`src/rtl/bitcnt_pkg.sv`:
```
// Shared types and helpers for the pipelined bit-counting unit.
package bitcnt_pkg;

  typedef enum logic [2:0] {
    MODE_CLZ = 3'd0,
    MODE_CLO = 3'd1,
    MODE_CTZ = 3'd2,
    MODE_CTO = 3'd3,
    MODE_POP = 3'd4
  } mode_t;

  // Modes that scan from the MSB end
  function automatic logic is_leading(input mode_t m);
    return (m == MODE_CLZ) || (m == MODE_CLO);
  endfunction

  // Modes that scan from the LSB end
  function automatic logic is_trailing(input mode_t m);
    return (m == MODE_CTZ) || (m == MODE_CTO);
  endfunction

  // Result width able to hold 0..width inclusive
  function automatic int unsigned count_w(input int unsigned width);
    return 32'($clog2(width)) + 32'd1;
  endfunction

endpackage

```
`src/rtl/bit_count_pipe_if.sv`:
```
// Operand/result handshake bundle for bit_count_pipe.
interface bit_count_pipe_if
  import bitcnt_pkg::*;
#(
  parameter int unsigned WIDTH = 32,
  parameter int unsigned TAG_W = 5
) ();

  localparam int unsigned CNT_W = count_w(WIDTH);

  logic             in_valid;
  logic             in_ready;
  mode_t            in_mode;
  logic [WIDTH-1:0] in_value;
  logic [TAG_W-1:0] in_tag;
  logic             out_valid;
  logic             out_ready;
  logic [CNT_W-1:0] out_count;
  logic [TAG_W-1:0] out_tag;

  modport master (
    output in_valid, in_mode, in_value, in_tag, out_ready,
    input  in_ready, out_valid, out_count, out_tag
  );

  modport slave (
    input  in_valid, in_mode, in_value, in_tag, out_ready,
    output in_ready, out_valid, out_count, out_tag
  );

endinterface

```
`src/rtl/bit_count_chunk.sv`:
```
// Combinational per-chunk counter: run length from either end or popcount.
module bit_count_chunk
  import bitcnt_pkg::*;
#(
  parameter int unsigned CHUNK = 8
) (
  input  logic [CHUNK-1:0]       bits,
  input  mode_t                  mode,
  output logic [$clog2(CHUNK):0] count,
  output logic                   all_match
);

  localparam int unsigned CC_W = $clog2(CHUNK) + 1;

  logic tgt;
  logic run;

  // Count matching bits according to mode; unsupported codes give 0
  always_comb begin
    count = '0;
    run   = 1'b1;
    tgt   = (mode == MODE_CLO) || (mode == MODE_CTO);
    if (is_leading(mode)) begin
      for (int i = CHUNK - 1; i >= 0; i--) begin
        if (run && (bits[i] == tgt)) count = count + CC_W'(1);
        else                         run   = 1'b0;
      end
    end else if (is_trailing(mode)) begin
      for (int i = 0; i < CHUNK; i++) begin
        if (run && (bits[i] == tgt)) count = count + CC_W'(1);
        else                         run   = 1'b0;
      end
    end else if (mode == MODE_POP) begin
      for (int i = 0; i < CHUNK; i++) begin
        count = count + CC_W'(bits[i]);
      end
    end
  end

  assign all_match = (count == CC_W'(CHUNK));

endmodule

```
`src/rtl/bit_count_pipe.sv`:
```
// Two-stage pipelined CLZ/CLO/CTZ/CTO/POP unit with valid/ready and tag pass-through.
module bit_count_pipe
  import bitcnt_pkg::*;
#(
  parameter int unsigned WIDTH = 32,
  parameter int unsigned CHUNK = 8,
  parameter int unsigned TAG_W = 5
) (
  input logic             clk,
  input logic             rst,
  input logic             flush,
  bit_count_pipe_if.slave bus
);

  localparam int unsigned CNT_W = count_w(WIDTH);
  localparam int unsigned NCH   = WIDTH / CHUNK;
  localparam int unsigned CC_W  = $clog2(CHUNK) + 1;

  logic [NCH-1:0][CC_W-1:0] chunk_cnt;
  logic [NCH-1:0]           chunk_full;

  logic                     s1_valid_q, s1_valid_d;
  mode_t                    s1_mode_q,  s1_mode_d;
  logic [TAG_W-1:0]         s1_tag_q,   s1_tag_d;
  logic [NCH-1:0][CC_W-1:0] s1_cnt_q,   s1_cnt_d;
  logic [NCH-1:0]           s1_full_q,  s1_full_d;

  logic                     out_valid_q, out_valid_d;
  logic [CNT_W-1:0]         out_count_q, out_count_d;
  logic [TAG_W-1:0]         out_tag_q,   out_tag_d;

  logic                     s2_advance;
  logic                     accept;
  logic [CNT_W-1:0]         combined;
  logic                     scan_run;

  for (genvar g = 0; g < NCH; g++) begin : g_chunk
    bit_count_chunk #(.CHUNK(CHUNK)) u_chunk (
      .bits      (bus.in_value[g*CHUNK +: CHUNK]),
      .mode      (bus.in_mode),
      .count     (chunk_cnt[g]),
      .all_match (chunk_full[g])
    );
  end

  // Stage 1 may load whenever stage 2 will move or stage 1 is empty
  assign s2_advance   = !out_valid_q || bus.out_ready;
  assign bus.in_ready = !s1_valid_q || s2_advance;
  assign accept       = bus.in_valid && bus.in_ready;

  // Stage 1 next state: capture chunk results on accept, drop on flush
  always_comb begin
    s1_valid_d = s1_valid_q;
    s1_mode_d  = s1_mode_q;
    s1_tag_d   = s1_tag_q;
    s1_cnt_d   = s1_cnt_q;
    s1_full_d  = s1_full_q;
    if (bus.in_ready) s1_valid_d = accept;
    if (accept) begin
      s1_mode_d = bus.in_mode;
      s1_tag_d  = bus.in_tag;
      s1_cnt_d  = chunk_cnt;
      s1_full_d = chunk_full;
    end
    if (flush) s1_valid_d = 1'b0;
  end

  // Combine chunk results: accumulate full chunks until the first partial one
  always_comb begin
    combined = '0;
    scan_run = 1'b1;
    if (is_leading(s1_mode_q)) begin
      for (int i = NCH - 1; i >= 0; i--) begin
        if (scan_run) begin
          combined = combined + CNT_W'(s1_cnt_q[i]);
          scan_run = s1_full_q[i];
        end
      end
    end else if (is_trailing(s1_mode_q)) begin
      for (int i = 0; i < NCH; i++) begin
        if (scan_run) begin
          combined = combined + CNT_W'(s1_cnt_q[i]);
          scan_run = s1_full_q[i];
        end
      end
    end else if (s1_mode_q == MODE_POP) begin
      for (int i = 0; i < NCH; i++) begin
        combined = combined + CNT_W'(s1_cnt_q[i]);
      end
    end
  end

  // Stage 2 next state: hold under back-pressure, drop valid on flush
  always_comb begin
    out_valid_d = out_valid_q;
    out_count_d = out_count_q;
    out_tag_d   = out_tag_q;
    if (s2_advance) begin
      out_valid_d = s1_valid_q;
      if (s1_valid_q) begin
        out_count_d = combined;
        out_tag_d   = s1_tag_q;
      end
    end
    if (flush) out_valid_d = 1'b0;
  end

  // Pipeline registers with synchronous reset clearing data as well
  always_ff @(posedge clk) begin
    if (rst) begin
      s1_valid_q  <= 1'b0;
      s1_mode_q   <= MODE_CLZ;
      s1_tag_q    <= '0;
      s1_cnt_q    <= '0;
      s1_full_q   <= '0;
      out_valid_q <= 1'b0;
      out_count_q <= '0;
      out_tag_q   <= '0;
    end else begin
      s1_valid_q  <= s1_valid_d;
      s1_mode_q   <= s1_mode_d;
      s1_tag_q    <= s1_tag_d;
      s1_cnt_q    <= s1_cnt_d;
      s1_full_q   <= s1_full_d;
      out_valid_q <= out_valid_d;
      out_count_q <= out_count_d;
      out_tag_q   <= out_tag_d;
    end
  end

  assign bus.out_valid = out_valid_q;
  assign bus.out_count = out_count_q;
  assign bus.out_tag   = out_tag_q;

endmodule

```
`src/flat_wrapper.sv`:
```
// flat-port wrapper written by rule: the top's interface ports become plain ports
module bit_count_pipe_flat import bitcnt_pkg::*;
#(
  parameter int unsigned WIDTH = 32,
  parameter int unsigned CHUNK = 8,
  parameter int unsigned TAG_W = 5
)
  (clk, rst, flush, bus_in_valid, bus_in_mode, bus_in_value, bus_in_tag, bus_out_ready, bus_in_ready, bus_out_valid, bus_out_count, bus_out_tag);
  bit_count_pipe_if #(.WIDTH(WIDTH), .TAG_W(TAG_W)) bus_i ();
  input logic clk;
  input logic rst;
  input logic flush;
  input wire logic [$bits(bus_i.in_valid)-1:0] bus_in_valid;
  input wire logic [$bits(bus_i.in_mode)-1:0] bus_in_mode;
  input wire logic [$bits(bus_i.in_value)-1:0] bus_in_value;
  input wire logic [$bits(bus_i.in_tag)-1:0] bus_in_tag;
  input wire logic [$bits(bus_i.out_ready)-1:0] bus_out_ready;
  output wire logic [$bits(bus_i.in_ready)-1:0] bus_in_ready;
  output wire logic [$bits(bus_i.out_valid)-1:0] bus_out_valid;
  output wire logic [$bits(bus_i.out_count)-1:0] bus_out_count;
  output wire logic [$bits(bus_i.out_tag)-1:0] bus_out_tag;
  assign bus_i.in_valid = bus_in_valid;
  assign bus_i.in_mode = bus_in_mode;
  assign bus_i.in_value = bus_in_value;
  assign bus_i.in_tag = bus_in_tag;
  assign bus_i.out_ready = bus_out_ready;
  assign bus_in_ready = bus_i.in_ready;
  assign bus_out_valid = bus_i.out_valid;
  assign bus_out_count = bus_i.out_count;
  assign bus_out_tag = bus_i.out_tag;
  bit_count_pipe #(.WIDTH(WIDTH), .CHUNK(CHUNK), .TAG_W(TAG_W)) u_core (.clk(clk), .rst(rst), .flush(flush), .bus(bus_i));
endmodule
```
`config.mk`:
```
export PLATFORM = asap7
export DESIGN_NAME = bit_count_pipe_flat
export DESIGN_NICKNAME = d
export VERILOG_FILES = /design/src/rtl/bitcnt_pkg.sv /design/src/rtl/bit_count_pipe_if.sv /design/src/rtl/bit_count_chunk.sv /design/src/rtl/bit_count_pipe.sv /design/src/flat_wrapper.sv
export SDC_FILE = /design/constraint.sdc
export NUM_CORES = 1
export LEC_CHECK = 0
export BUFFER_PORTS_ARGS = -buffer_cell BUFx2_ASAP7_75t_R
export CAP_MARGIN = 20
export CELL_PAD_IN_SITES_DETAIL_PLACEMENT = 2
export CELL_PAD_IN_SITES_GLOBAL_PLACEMENT = 2
export CORE_ASPECT_RATIO = 0.9
export CORE_MARGIN = 1
export CORE_UTILIZATION = 34
export CORNER = BC
export DETAILED_ROUTE_END_ITERATION = 16
export PLACE_DENSITY_LB_ADDON = 0.2
export RECOVER_POWER = 50
export SLEW_MARGIN = 20
export SYNTH_ARGS = -nofsm -noshare
export SYNTH_HDL_FRONTEND = slang
export SYNTH_SLANG_ARGS = --single-unit
```
`constraint.sdc`:
```
# times in ps, capacitances in fF
create_clock -name clk -period 410 [get_ports clk]
set_clock_uncertainty 15 [all_clocks]
set_input_delay 20.5 -clock clk [delete_from_list [all_inputs] [get_ports clk]]
set_output_delay 20.5 -clock clk [all_outputs]
set_load 10 [all_outputs]
```
# Yosys cells after proc, flatten, opt, wreduce, memory -nomap -nowiden
# Index checks and enable logic that the tools add are counted.
[classes]
muxes = 325
eq_ne = 44
reduce_logical = 70
n_addsub = 92
[op_table]
columns = ["op", "n"]
rows = [
  ["$mux W4", 152],
  ["$add A4 B1 Y4 const B", 56],
  ["$mux W1", 158],
  ["$mux W6", 15],
  ["$add A4 B1 Y4", 16],
  ["$logic_and A1 B1 Y1", 57],
  ["$add A6 B4 Y6", 6],
  ["$eq A1 B1 Y1", 32],
  ["$add A3 B1 Y4", 4],
  ["$eq A4 B4 Y1 const B", 4],
  ["$add A2 B1 Y3", 4],
  ["$eq A3 B2 Y1 const B", 4],
  ["$add A4 B4 Y5", 2],
  ["$add A1 B1 Y2", 4],
  ["$logic_or A1 B1 Y1", 7],
  ["$eq A3 B1 Y1 const B", 2],
  ["$eq A3 B3 Y1 const B", 2],
  ["$logic_not A3 Y1", 2],
  ["$logic_not A1 Y1", 2],
  ["$reduce_and A2 Y1", 1],
  ["$reduce_or A2 Y1", 1],
]
[totals]
output_inout_bits = 13
word_cells = 542
input_bits = 45
ff_bits = 41

# Logic depth before layout (Yosys ltp)
# Gate-level depths: netlist (run 1).
[depth]
depth_word = 35
ltp_mapped = 19
depth_no_buf = 18

# Cells and area by module
# Synthesis (run 1) repeated with hierarchy kept, for this count alone.
[unflattened]
hier_cells = 651
area_unflattened_um2 = 76.064
[by_module_without_submodules]
columns = ["mod", "area_each_um2", "n_inst", "cells_each", "seq_area_each_um2"]
rows = [
  ["bit_count_pipe", 42.880, 1, 339, 11.956],
  ["bit_count_chunk", 8.296, 4, 78, 0.000],
]

# Least setup slack after synthesis (run 1)
# Ideal clock, no wire load.
[synth_path]
path_kind = "flip-flop to flip-flop"
from = "register u_core.s1_cnt_q[0] (netlist name)"
to = "register u_core.out_count_q[4], in the netlist u_core.bus.out_count[4]"
arrival_ps = 408.4
setup_ps = 13.5
required_ps = 381.5
path_buffers = 1
synth_period_minus_slack_ps = 436.9
path_slack_ps = -26.9
stages_incl_launch_ff = 20
cell_sequence = "DFFHQNx1 BUFx2 NOR2x1 FAx1 INVx1 OA21x2 FAx1 INVx1 FAx1 NAND2x1 OAI21x1 FAx1 INVx1 FAx1 INVx1 OR3x1 AO21x1 XOR2x2 OR3x1 AOI221x1"
[synth_between]
elab_chain_cells = 12
word_cells_on_any_way = 17
classes_between = "6 x add/sub; 11 x mux"
[synth_rtl]
columns = ["element", "line", "text"]
rows = [
  ["from (decl)", "bit_count_pipe.sv:25", "logic [NCH-1:0][CC_W-1:0] s1_cnt_q, s1_cnt_d;"],
  ["from (signal assigned)", "bit_count_pipe.sv:123", "s1_cnt_q <= s1_cnt_d;"],
  ["$add A4 B4 Y5", "bit_count_pipe.sv:82, bit_count_pipe.sv:88", ""],
  ["$mux W6", "bit_count_pipe.sv:81", "if (scan_run) begin"],
  ["$mux W6", "bit_count_pipe.sv:79", "end else if (is_trailing(s1_mode_q)) begin"],
  ["$mux W6", "bit_count_pipe.sv:72", "if (is_leading(s1_mode_q)) begin"],
  ["$add A6 B4 Y6", "bit_count_pipe.sv:82", "combined = combined + CNT_W'(s1_cnt_q[i]);"],
  ["$mux W6", "bit_count_pipe.sv:81", ""],
  ["$mux W6", "bit_count_pipe.sv:79", ""],
  ["$mux W6", "bit_count_pipe.sv:72", ""],
  ["$add A6 B4 Y6", "bit_count_pipe.sv:82", ""],
  ["$mux W6", "bit_count_pipe.sv:81", ""],
  ["$mux W6", "bit_count_pipe.sv:79", ""],
  ["$mux W6 (*)", "bit_count_pipe.sv:72", ""],
  ["to (signal assigned)", "bit_count_pipe.sv:126", "out_count_q <= out_count_d;"],
  ["to (decl)", "bit_count_pipe.sv:29", "logic [CNT_W-1:0] out_count_q, out_count_d;"],
]
# Every way passes the cells marked *; elsewhere a longest branch is shown, timed or not. The select of a mux whose other input is x is not followed.
# A chain may end at the register's enable or synchronous reset.

# Worst setup path after layout (run 1)
[layout_path]
from = "register u_core.s1_cnt_q[4] (netlist name)"
to = "register u_core.out_count_q[4], in the netlist u_core.bus.out_count[4]"
# Same word-level chain as after synthesis.

==> flow_summary_export.csv, run 1 <==
group,metric,value,unit
global_routing,grt_use_total,0.08804,
clock_network,clockBufferDepth,2,
worst_setup_path,critPathMaxFanout,3,
drt,via_per_inst,7.511,
worst_setup_path,crit_path_end_kind,"register",
worst_setup_path,crit_slowest_cell,"DFFHQNx1",
clock_network,clkTransAtPathRegs,19,ps
floorplanning,coreArea,196.5,um^2
yosys,ys_warn_count,1,
pwr,ir_drop,0.002034,V
cells_and_area,nNetsFinal,760,
timing,period_share,1.012,
pwr,power.leakage,49.36,nW
pwr,p_per_area,6626,nW/um^2
floorplanning,die_x,16.91,um
worst_setup_path,path_class,"register to register",
worst_setup_path,path_cells,"NOR2x2 > FAx1 > FAx1 > INVx1 > OAI21x1 > FAx1 > BUFx3 > NAND2x2 > OAI21x1 > FAx1 > INVx1 > FAx1 > INVx1 > OR3x1 > AO21x1 > XOR2x2 > OR3x1 > AOI221x1",
yosys,synth_common_cells,"94 x INVx1, 45 x AO21x1, 44 x OA211x2, 39 x FAx1",
timing,worst_pin_slew,157.7,ps
timing,fin_tns_setup,-4.830,ps
min_path,worst_hold_path.endpoint,"u_core.bus.out_count[2]",
global_routing,overflow,0,
placement,portBuffers,57,
drt,routed-wl-m3,962,um
cells_and_area,num_antenna_cells,0,
drt,wl_per_cell,2.441,um
clock_network,root_buffer,"BUFx4",
worst_setup_path,cp.arrival,431,ps
yosys,ys.flop_type,"DFFHQNx1",
timing,setup_viol,1,
yosys,synth_top_area_share,0.1586,
timing,rsz0062_at_grt,"true",
drt,drt_iter0_markers,155,
timing,timing.final.ws_setup,-4.830,ps
yosys,yosysMostFrequentCell,"INVx1",
clock_network,htreeDepth,2,
worst_setup_path,timing.rr.end,"u_core.bus.out_count[4]",
drt,wirelength,1.892,mm
placement,place_ws,-10.61,ps
timing,final.min_clock_period,414.8,ps
timing,final-max-slew-violation-count,0,
floorplanning,rows,49,
timing,max_freq,2411,MHz
timing,hold_ws,-0.6654,ps
placement,place_hpwl,1.493,mm
floorplanning,initial_core_util,0.3462,
floorplanning,dieArea,260.7,um^2
drt,wl_m2,795,um
clock_network,clock_latency,42,ps
min_path,hold_depth,3,
cells_and_area,nFillCells,1296,
drt,wl_m4,94,um
yosys,synth_cell_type_count,43,
drt,via_count,5821,
worst_setup_path,slowest_delay,46,ps
global_routing,grt_max_degree,29,
floorplanning,num_io_pins,58,
min_path,hold_path.class,"input port to register",
clock_network,clock_sinks,37,
status,status,"finished, violations left",
clock_network,cts-buffers-inserted,5,
flow_run,maxCapViolations,0,
drt,drc,0,
yosys,synth_nets,685,
worst_setup_path,regToRegSetupSlack,-5,ps
worst_setup_path,reg2regPathDepth,18,
global_routing,grt_pass1_vias,5801,
timing,hold_viol_final,1,
worst_setup_path,required,426,ps
cells_and_area,drive_gt1_frac,0.3826,
floorplanning,die_h,15.42,um
status,failed_checks,"hold timing, setup timing",
yosys,syn_avg_cell_area,0.1132,um^2
cells_and_area,area_growth,13.31,%
clock_network,cts_tree,"done",
drt,ant_nets,0,
worst_setup_path,reg2reg_from,"u_core.s1_cnt_q[4]",
worst_setup_path,critPathMostFrequentCell,"FAx1",
yosys,ys_seq_elements,37,
yosys,synth_seq_area_share,0.1586,
min_path,hold_start,"rst",
drt,firstDrtPassIters,4,
timing,slew_headroom,0.5072,
yosys,synthCells,601,
yosys,synth_area,68.02,um^2
worst_setup_path,critPathLaunchType,"register",
yosys,synth_area_leader_cell,"DFFHQNx1",
placement,routabilityCongestion,0.5735,
yosys,async_reset_ff_frac,0,
global_routing,grt_pass1_wl,3.010,mm
yosys,synth_area_leaders,"DFFHQNx1 16%, FAx1 12%, OA211x2 7.5%",
-- cells by family (layout without fill, tap and decap cells) --
group,after synthesis,after routing,synth area share
AO/OA/AOI/OAI,206,206,0.3522
AND/OR/NAND/NOR,165,165,0.2214
buffers and inverters,136,212,0.1087
adder cells (fa/ha/maj),40,40,0.1190
flip-flops,37,37,0.1586
XOR/XNOR,17,17,0.04009
-- registers in the layout, summed over array words and instances (netlist names) --
name and count:
u_core.bus.out_count 6, u_core.s1_valid_q 1, u_core.s1_full_q 3, u_core.s1_tag_q 5, u_core.bus.out_valid 1, u_core.s1_mode_q 3, u_core.bus.out_tag 5, u_core.s1_cnt_q 13
-- through the flow --
step / hold slack [ps] / cell area, um^2 / power [mW] / instances / utilization
6_report: -0.6654 / 77.07 / 0.5107 / 775 / 0.3923
2_1_floorplan: 1.308 / 68.23 / 0.3637 / 601 / -
5_1_grt: 1.142 / 77.07 / 0.5273 / 775 / 0.3923
3_3_place_gp: 15.69 / 74.47 / 0.4078 / 745 / 0.3791
4_1_cts: 0.8251 / 76.84 / 0.5085 / 773 / 0.3911
3_5_place_dp: 15.67 / 74.47 / 0.4112 / 745 / 0.3791
-- metal layers --
layer  track usage  part of all wire  up-vias
M4         0.01391             0.050       36
M2          0.2130              0.42     3398
M7               0                 0        -
M3          0.1805              0.51      218
M1               -                 -     2169
M6               0                 0        0
M5         0.01708             0.021        0
-- worst max path at each step --
stage                             from                       to  cells past startpoint
floorplan           u_core.s1_cnt_q[4]  u_core.bus.out_count[4]                     19
global placement    u_core.s1_cnt_q[5]  u_core.bus.out_count[4]                     16
detailed placement  u_core.s1_cnt_q[5]  u_core.bus.out_count[4]                     16
CTS                 u_core.s1_cnt_q[4]  u_core.bus.out_count[4]                     19
global route        u_core.s1_cnt_q[0]  u_core.bus.out_count[4]                     16
finish              u_core.s1_cnt_q[4]  u_core.bus.out_count[4]                     18
-- cell type report --
type | instances | area (um^2) | area share
clock buffer | 7 | 0.7436 | 0.009648
clock inverter | 1 | 0.1166 | 0.001513
inverter | 99 | 4.447 | 0.05770
multi-input combinational | 428 | 49.95 | 0.6481
sequential | 37 | 10.79 | 0.1400
tap | 98 | 2.858 | 0.03708
timing repair buffer | 105 | 8.165 | 0.1059
-- cell usage in the layout, fill, tap and decap left out, types with 19 or more instances in the layout --
master / count
DFFHQNx1: 37
BUFx3: 30
FAx1: 39
AO21x1: 45
OA21x2: 37
AND3x1: 23
BUFx2: 74
OAI21x1: 19
OR3x1: 25
NAND2x1: 32
INVx1: 93
OA211x2: 44
NOR2x1: 26
-- worst max-delay path: cells and delay by family (launching register included) --
| kind | cells | cell delay, ps |
|---|---|---|
| fa+ha+maj | 5 | 140 |
| compound gates | 4 | 56 |
| buf+inv | 4 | 65 |
| xor+xnor | 1 | 19 |
| flops | 1 | 46 |
| simple gates | 4 | 61 |
-- where the power goes --
group / internal [mW] / total, mW / switching, mW
clock: 0.0434 / 0.0962 / 0.0529
combinational: 0.120 / 0.262 / 0.142
sequential: 0.145 / 0.152 / 0.00723
total: 0.308 / 0.511 / 0.202
-- timing repair --
item	CTS	global route
hold buffers	17	0
gates resized for setup	0	1
endpoints found under the hold margin	20	0
endpoints found under the setup margin	1	2
setup buffers	3	2
pin swaps	6	6
No activity file was read; power rests on OpenSTA's default activity.
==> run 2, diff against run 1 <==
Settings changed: CELL_PAD_IN_SITES_DETAIL_PLACEMENT 2 to 0, CELL_PAD_IN_SITES_GLOBAL_PLACEMENT 2 to 1, CORE_UTILIZATION 34 to 42, CTS_CLUSTER_SIZE from default to 28, PLACE_DENSITY from default to 0.79, PLACE_DENSITY_LB_ADDON 0.2 to default.
==> run 2 against run 1 <==
The run still ends with hold timing, setup timing unresolved. Total power is 6.5% higher. First-iteration DRC count shrank 7.1%. Sequential cell count stayed put. Global-route usage about the same. Via count is 2.6% lower. Worst hold slack lost 0.65 ps. Final cell count fell by 1.8%. Sequential share of layout area rose by 0.056 points. Clock-buffer cell count unchanged. Sequential power hardly changed. Die area down 17%. Largest cell class unchanged.
==> flow_summary_export.csv, run 2 (synthesis gave the netlist of run 1 again) <==
group,metric,value,unit
global_routing,grt_use_total,0.08783,
cells_and_area,nNetsFinal,756,
global_routing,grtUsagem4,0.01232,
clock_network,clock_latency,43,ps
cells_and_area,num_antenna_cells,0,
floorplanning,die_x,15.41,um
clock_network,cts-buffers-inserted,5,
pwr,power.leakage,49.24,nW
worst_setup_path,regToRegSetupSlack,-4,ps
placement,routabilityCongestion,0.5810,
global_routing,busiest_layer,"M2",
global_routing,grt_use_m3,0.1805,
global_routing,grt_pass1_wl,2.555,mm
pwr,ir_drop,0.002082,V
timing,max_freq,2416,MHz
global_routing,grt_pass1_vias,5267,
cells_and_area,largest_register_ff_count,13,
clock_network,clock_sinks,37,
cells_and_area,mostFrequentLayoutCells,"92 x INVx1, 74 x BUFx2, 45 x AO21x1",
worst_setup_path,critPathMaxFanout,2,
clock_network,clockBufferDepth,2,
worst_setup_path,required,426,ps
clock_network,cts_tree,"done",
timing,timing.final.ws_setup,-3.943,ps
timing,final-max-slew-violation-count,0,
worst_setup_path,path_class,"register to register",
global_routing,overflow,0,
drt,wl_per_cell,2.053,um
worst_setup_path,crit_path_end_kind,"register",
timing,hold_ws,-1.318,ps
placement,place_ws,-9.341,ps
timing,final.min_clock_period,413.9,ps
global_routing,grt.m2_usage,0.2170,
drt,firstDrtPassIters,4,
timing,setup_viol,1,
clock_network,root_buffer,"BUFx4",
floorplanning,num_io_pins,58,
global_routing,grt_max_degree,34,
drt,ant_nets,0,
status,failed_checks,"hold timing, setup timing",
drt,wirelength,1.562,mm
flow_run,maxCapViolations,0,
worst_setup_path,critPathLaunchType,"register",
floorplanning,initial_core_util,0.4292,
cells_and_area,nFillCells,822,
placement,place_area,73.77,um^2
pwr,p_per_area,7085,nW/um^2
cells_and_area,drive_gt1_frac,0.3789,
drt,drc,0,
drt,via_count,5667,
floorplanning,dieArea,216.9,um^2
timing,rsz0062_at_grt,"true",
cells_and_area,utilization,0.4845,
timing,hold_viol_final,1,
timing,period_share,1.010,
drt,drt_iter0_markers,144,
drt,via_per_inst,7.447,
cells_and_area,fin_area,76.76,um^2
clock_network,clkTransAtPathRegs,20,ps
floorplanning,coreArea,158.5,um^2
timing,worst_pin_slew,151.7,ps
floorplanning,die_h,14.07,um
worst_setup_path,cp.arrival,430,ps
status,status,"finished, violations left",
pwr,finalPower,0.5439,mW
min_path,hold_path.class,"input port to register",
cells_and_area,area_growth,12.86,%
placement,portBuffers,57,
clock_network,htreeDepth,2,
floorplanning,rows,44,
cells_and_area,largest_register,"u_core.s1_cnt_q",
cells_and_area,final_common_cell,"INVx1",
placement,place_hpwl,1.232,mm
timing,slew_headroom,0.5259,
## run 2: metrics by stage
step	setup TNS, ps	cells	hold WS [ps]
floorplan	-15.77	601	1.308
global placement	0	731	15.27
detailed placement	-9.341	731	15.74
CTS	-1.533	759	0.2651
global route	-17.75	761	0.1023
finish	-3.943	761	-1.318
## run 2: area by class of cell
cell class | count | area [um^2] | area share
clock buffers | 7 | 1.181 | 0.01538
clock inverters | 1 | 0.1166 | 0.001519
inverters | 99 | 4.461 | 0.05812
multi-input cells | 428 | 49.89 | 0.6500
flip-flops and latches | 37 | 10.79 | 0.1406
well taps | 88 | 2.566 | 0.03343
repair buffers | 101 | 7.757 | 0.1010
## run 2: final timing paths
path	startpoint	endpoint	cells after the start
worst min register to register	u_core.bus.out_count[2]	u_core.bus.out_count[2]	1
worst min-delay path	rst	u_core.bus.out_count[2]	3
worst max-delay path	u_core.s1_cnt_q[4]	u_core.bus.out_count[4]	18
worst max register to register	u_core.s1_cnt_q[4]	u_core.bus.out_count[4]	18
## run 2: routing by layer
metal | part of all wire | routed length, um
M7 | 0 | 0
M6 | 0 | 0
M5 | 0.017 | 26
M4 | 0.087 | 136
M3 | 0.50 | 785
M2 | 0.39 | 615
## run 2: repair_timing
action / 4_1_cts / 5_1_grt
gates resized for setup: 1 / 0
setup buffers: 3 / 2
pin swaps: 7 / 10
hold buffers: 17 / 0
hold endpoints to repair: 20 / 0
endpoints found under the setup margin: 1 / 2
## run 2: where the power goes
part	leakage, nW	switching (mW)	internal, mW	total [mW]
logic	42.1	0.138	0.118	0.256
clock network	1.16	0.0557	0.0804	0.136
registers	6.00	0.00727	0.145	0.152
## run 2: worst max-delay path, stage by stage (launching register included)
cell	delay, ps
DFFHQNx1	47
NOR2x2	12
FAx1	42
INVx1	11
OA21x2	18
FAx1	13
INVx1	14
FAx1	45
NAND2x1	18
OAI21x1	13
FAx1	18
INVx1	13
FAx1	22
INVx1	14
OR3x1	21
AO21x1	17
XOR2x2	19
OR3x1	20
AOI221x1	11
==> run 3, diff against run 2 <==
Settings changed: CORE_UTILIZATION 42 to 43, CTS_BUF_LIST from default to BUFx2_ASAP7_75t_R, PLACE_DENSITY 0.79 to 0.81.
==> run 3 against run 2 <==
The flow finishes with violations (setup timing). Worst hold slack improved by 3.1 ps. Via count stayed put. Utilization up 1.1 points. Largest cell class unchanged. Largest power group unchanged.
==> flow_summary_export.csv, run 3 (synthesis gave the netlist of run 1 again) <==
group,metric,value,unit
status,status,"finished, violations left",
status,failed_checks,"setup timing",
drt,wirelength,1.554,mm
cells_and_area,largest_register,"u_core.s1_cnt_q",
cells_and_area,nNetsFinal,756,
cells_and_area,mostFrequentLayoutCells,"92 x INVx1, 80 x BUFx2, 45 x AO21x1",
drt,wl_per_cell,2.047,um
placement,routabilityCongestion,0.5786,
timing,rsz0062_at_grt,"true",
clock_network,cts-buffers-inserted,5,
drt,via_count,5667,
pwr,ir_drop,0.001792,V
clock_network,clock_sinks,37,
floorplanning,coreArea,153.6,um^2
drt,drt_iter0_markers,167,
floorplanning,die_h,13.93,um
pwr,pwr-share-seq,0.316,
worst_setup_path,crit_slowest_cell,"DFFHQNx1",
worst_setup_path,startpoint,"u_core.s1_cnt_q[4]",
floorplanning,initial_core_util,0.4428,
cells_and_area,final_common_cell,"INVx1",
clock_network,root_buffer,"BUFx2",
floorplanning,num_io_pins,58,
drt,ant_nets,0,
timing,final-max-slew-violation-count,0,
timing,max_freq,2409,MHz
global_routing,overflow,0,
pwr,p_sw,0.1960,mW
worst_setup_path,cp.arrival,428,ps
cells_and_area,area_growth,11.85,%
cells_and_area,nFillCells,827,
min_path,hold_path.class,"input port to register",
clock_network,clock_latency,40,ps
clock_network,clockBufferDepth,2,
placement,place_area,73.63,um^2
worst_setup_path,crit_path_end_kind,"register",
worst_setup_path,reg2regPathDepth,19,
worst_setup_path,required,423,ps
worst_setup_path,critPathLaunchType,"register",
placement,place_hpwl,1.221,mm
global_routing,grt_pass1_wl,2.533,mm
drt,drc,0,
floorplanning,dieArea,212.5,um^2
pwr,p_per_area,6328,nW/um^2
worst_setup_path,path_class,"register to register",
cells_and_area,num_antenna_cells,0,
cells_and_area,fin_area,76.08,um^2
worst_setup_path,regToRegSetupSlack,-5,ps
pwr,power.leakage,48.60,nW
worst_setup_path,crit_path_end,"u_core.bus.out_count[4]",
timing,slew_headroom,0.4823,
cells_and_area,final_cells,759,
pwr,combPwrFrac,0.531,
drt,firstDrtPassIters,4,
cells_and_area,largest_register_ff_count,13,
timing,worst_pin_slew,165.7,ps
placement,dp.cells,728,
floorplanning,die_x,15.26,um
worst_setup_path,path_cells,"NOR2x2 > FAx1 > INVx1 > OA21x2 > FAx1 > INVx1 > FAx1 > BUFx3 > NAND2x2 > OAI21x1 > FAx1 > INVx1 > FAx1 > INVx1 > OR3x1 > AO21x1 > XOR2x2 > OR3x1 > AOI221x1",
timing,hold_ws,1.825,ps
floorplanning,rows,43,
cells_and_area,utilization,0.4953,
timing,timing.final.ws_setup,-5.130,ps
pwr,internal_power,0.2854,mW
global_routing,grt_use_total,0.08961,
pwr,finalPower,0.4814,mW
clock_network,htreeDepth,2,
global_routing,grt_pass1_vias,5360,
worst_setup_path,critPathMostFrequentCell,"FAx1",
pwr,clkPwrFrac,0.153,
worst_setup_path,reg2reg_from,"u_core.s1_cnt_q[4]",
timing,final.min_clock_period,415.1,ps
worst_setup_path,critPathMaxFanout,2,
worst_setup_path,timing.rr.end,"u_core.bus.out_count[4]",
timing,period_share,1.013,
clock_network,clkTransAtPathRegs,28,ps
pwr,swShare,0.4070,
clock_network,cts_tree,"done",
worst_setup_path,slowest_delay,48,ps
cells_and_area,drive_gt1_frac,0.3804,
flow_run,maxCapViolations,0,
placement,portBuffers,57,
timing,setup_viol,1,
timing,hold_viol_final,0,
drt,via_per_inst,7.466,
global_routing,grt_max_degree,34,
-- run 3: repair_timing --
action / 4_1_cts / 5_1_grt
pin swaps: 8 / 10
setup buffers: 4 / 3
hold endpoints to repair: 19 / 0
gates resized for setup: 1 / 1
setup endpoints to repair: 1 / 2
hold buffers: 16 / 0
-- run 3: metrics by stage --
stage | worst slack [ps] | setup TNS (ps)
after global placement | 0.9465 | 0
after floorplan | -15.77 | -15.77
after detailed placement | -9.107 | -9.107
after global routing | -18.23 | -26.89
after CTS | -5.517 | -8.046
final | -5.130 | -5.130
-- run 3: power groups by stage --
stage               Clock (mW)  Sequential (mW)  Combinational, mW
floorplan                    0            0.158              0.206
global placement             0            0.157              0.245
detailed placement           0            0.157              0.248
CTS                     0.0741            0.152              0.254
global route            0.0775            0.153              0.266
finish                  0.0738            0.152              0.255
-- run 3: worst min-delay path by stage --
| stage | startpoint | to | slack [ps] | depth (start not counted) |
|---|---|---|---|---|
| finish | flush | u_core.bus.out_valid | 2 | 5 |
| global route | flush | u_core.bus.out_valid | 3 | 5 |
| CTS | flush | u_core.bus.out_valid | 1 | 5 |
| detailed placement | flush | u_core.s1_valid_q | 16 | 2 |
| global placement | flush | u_core.s1_valid_q | 15 | 2 |
| floorplan | flush | u_core.s1_valid_q | 1 | 1 |
-- run 3: layout make-up --
class | instances | area, um^2 | share of cell area
multi-input combinational | 428 | 49.95 | 0.6566
tap | 86 | 2.508 | 0.03296
clock inverter | 2 | 0.1750 | 0.002300
clock buffer | 6 | 0.4374 | 0.005749
sequential | 37 | 10.79 | 0.1418
inverter | 99 | 4.461 | 0.05864
timing repair buffer | 101 | 7.757 | 0.1020
-- run 3: worst max-delay path, delay by kind of cell, from the launching register on --
| family | cells | cell delay (ps) |
|---|---|---|
| DFF | 1 | 48 |
| adders and majority gates | 5 | 129 |
| buffers and inverters | 5 | 69 |
| and+or+nand+nor | 4 | 63 |
| xor gates and xnor gates | 1 | 19 |
| AOI/OAI and AO/OA | 4 | 59 |
-- run 3: metal layers --
layer	global-route usage	wire length [um]	vias to the layer above
M1	-	-	2163
M2	0.2129	573	3082
M3	0.1862	776	380
M4	0.01508	165	42
M5	0.01823	38	0
M6	0	0	0
M7	0	0	-
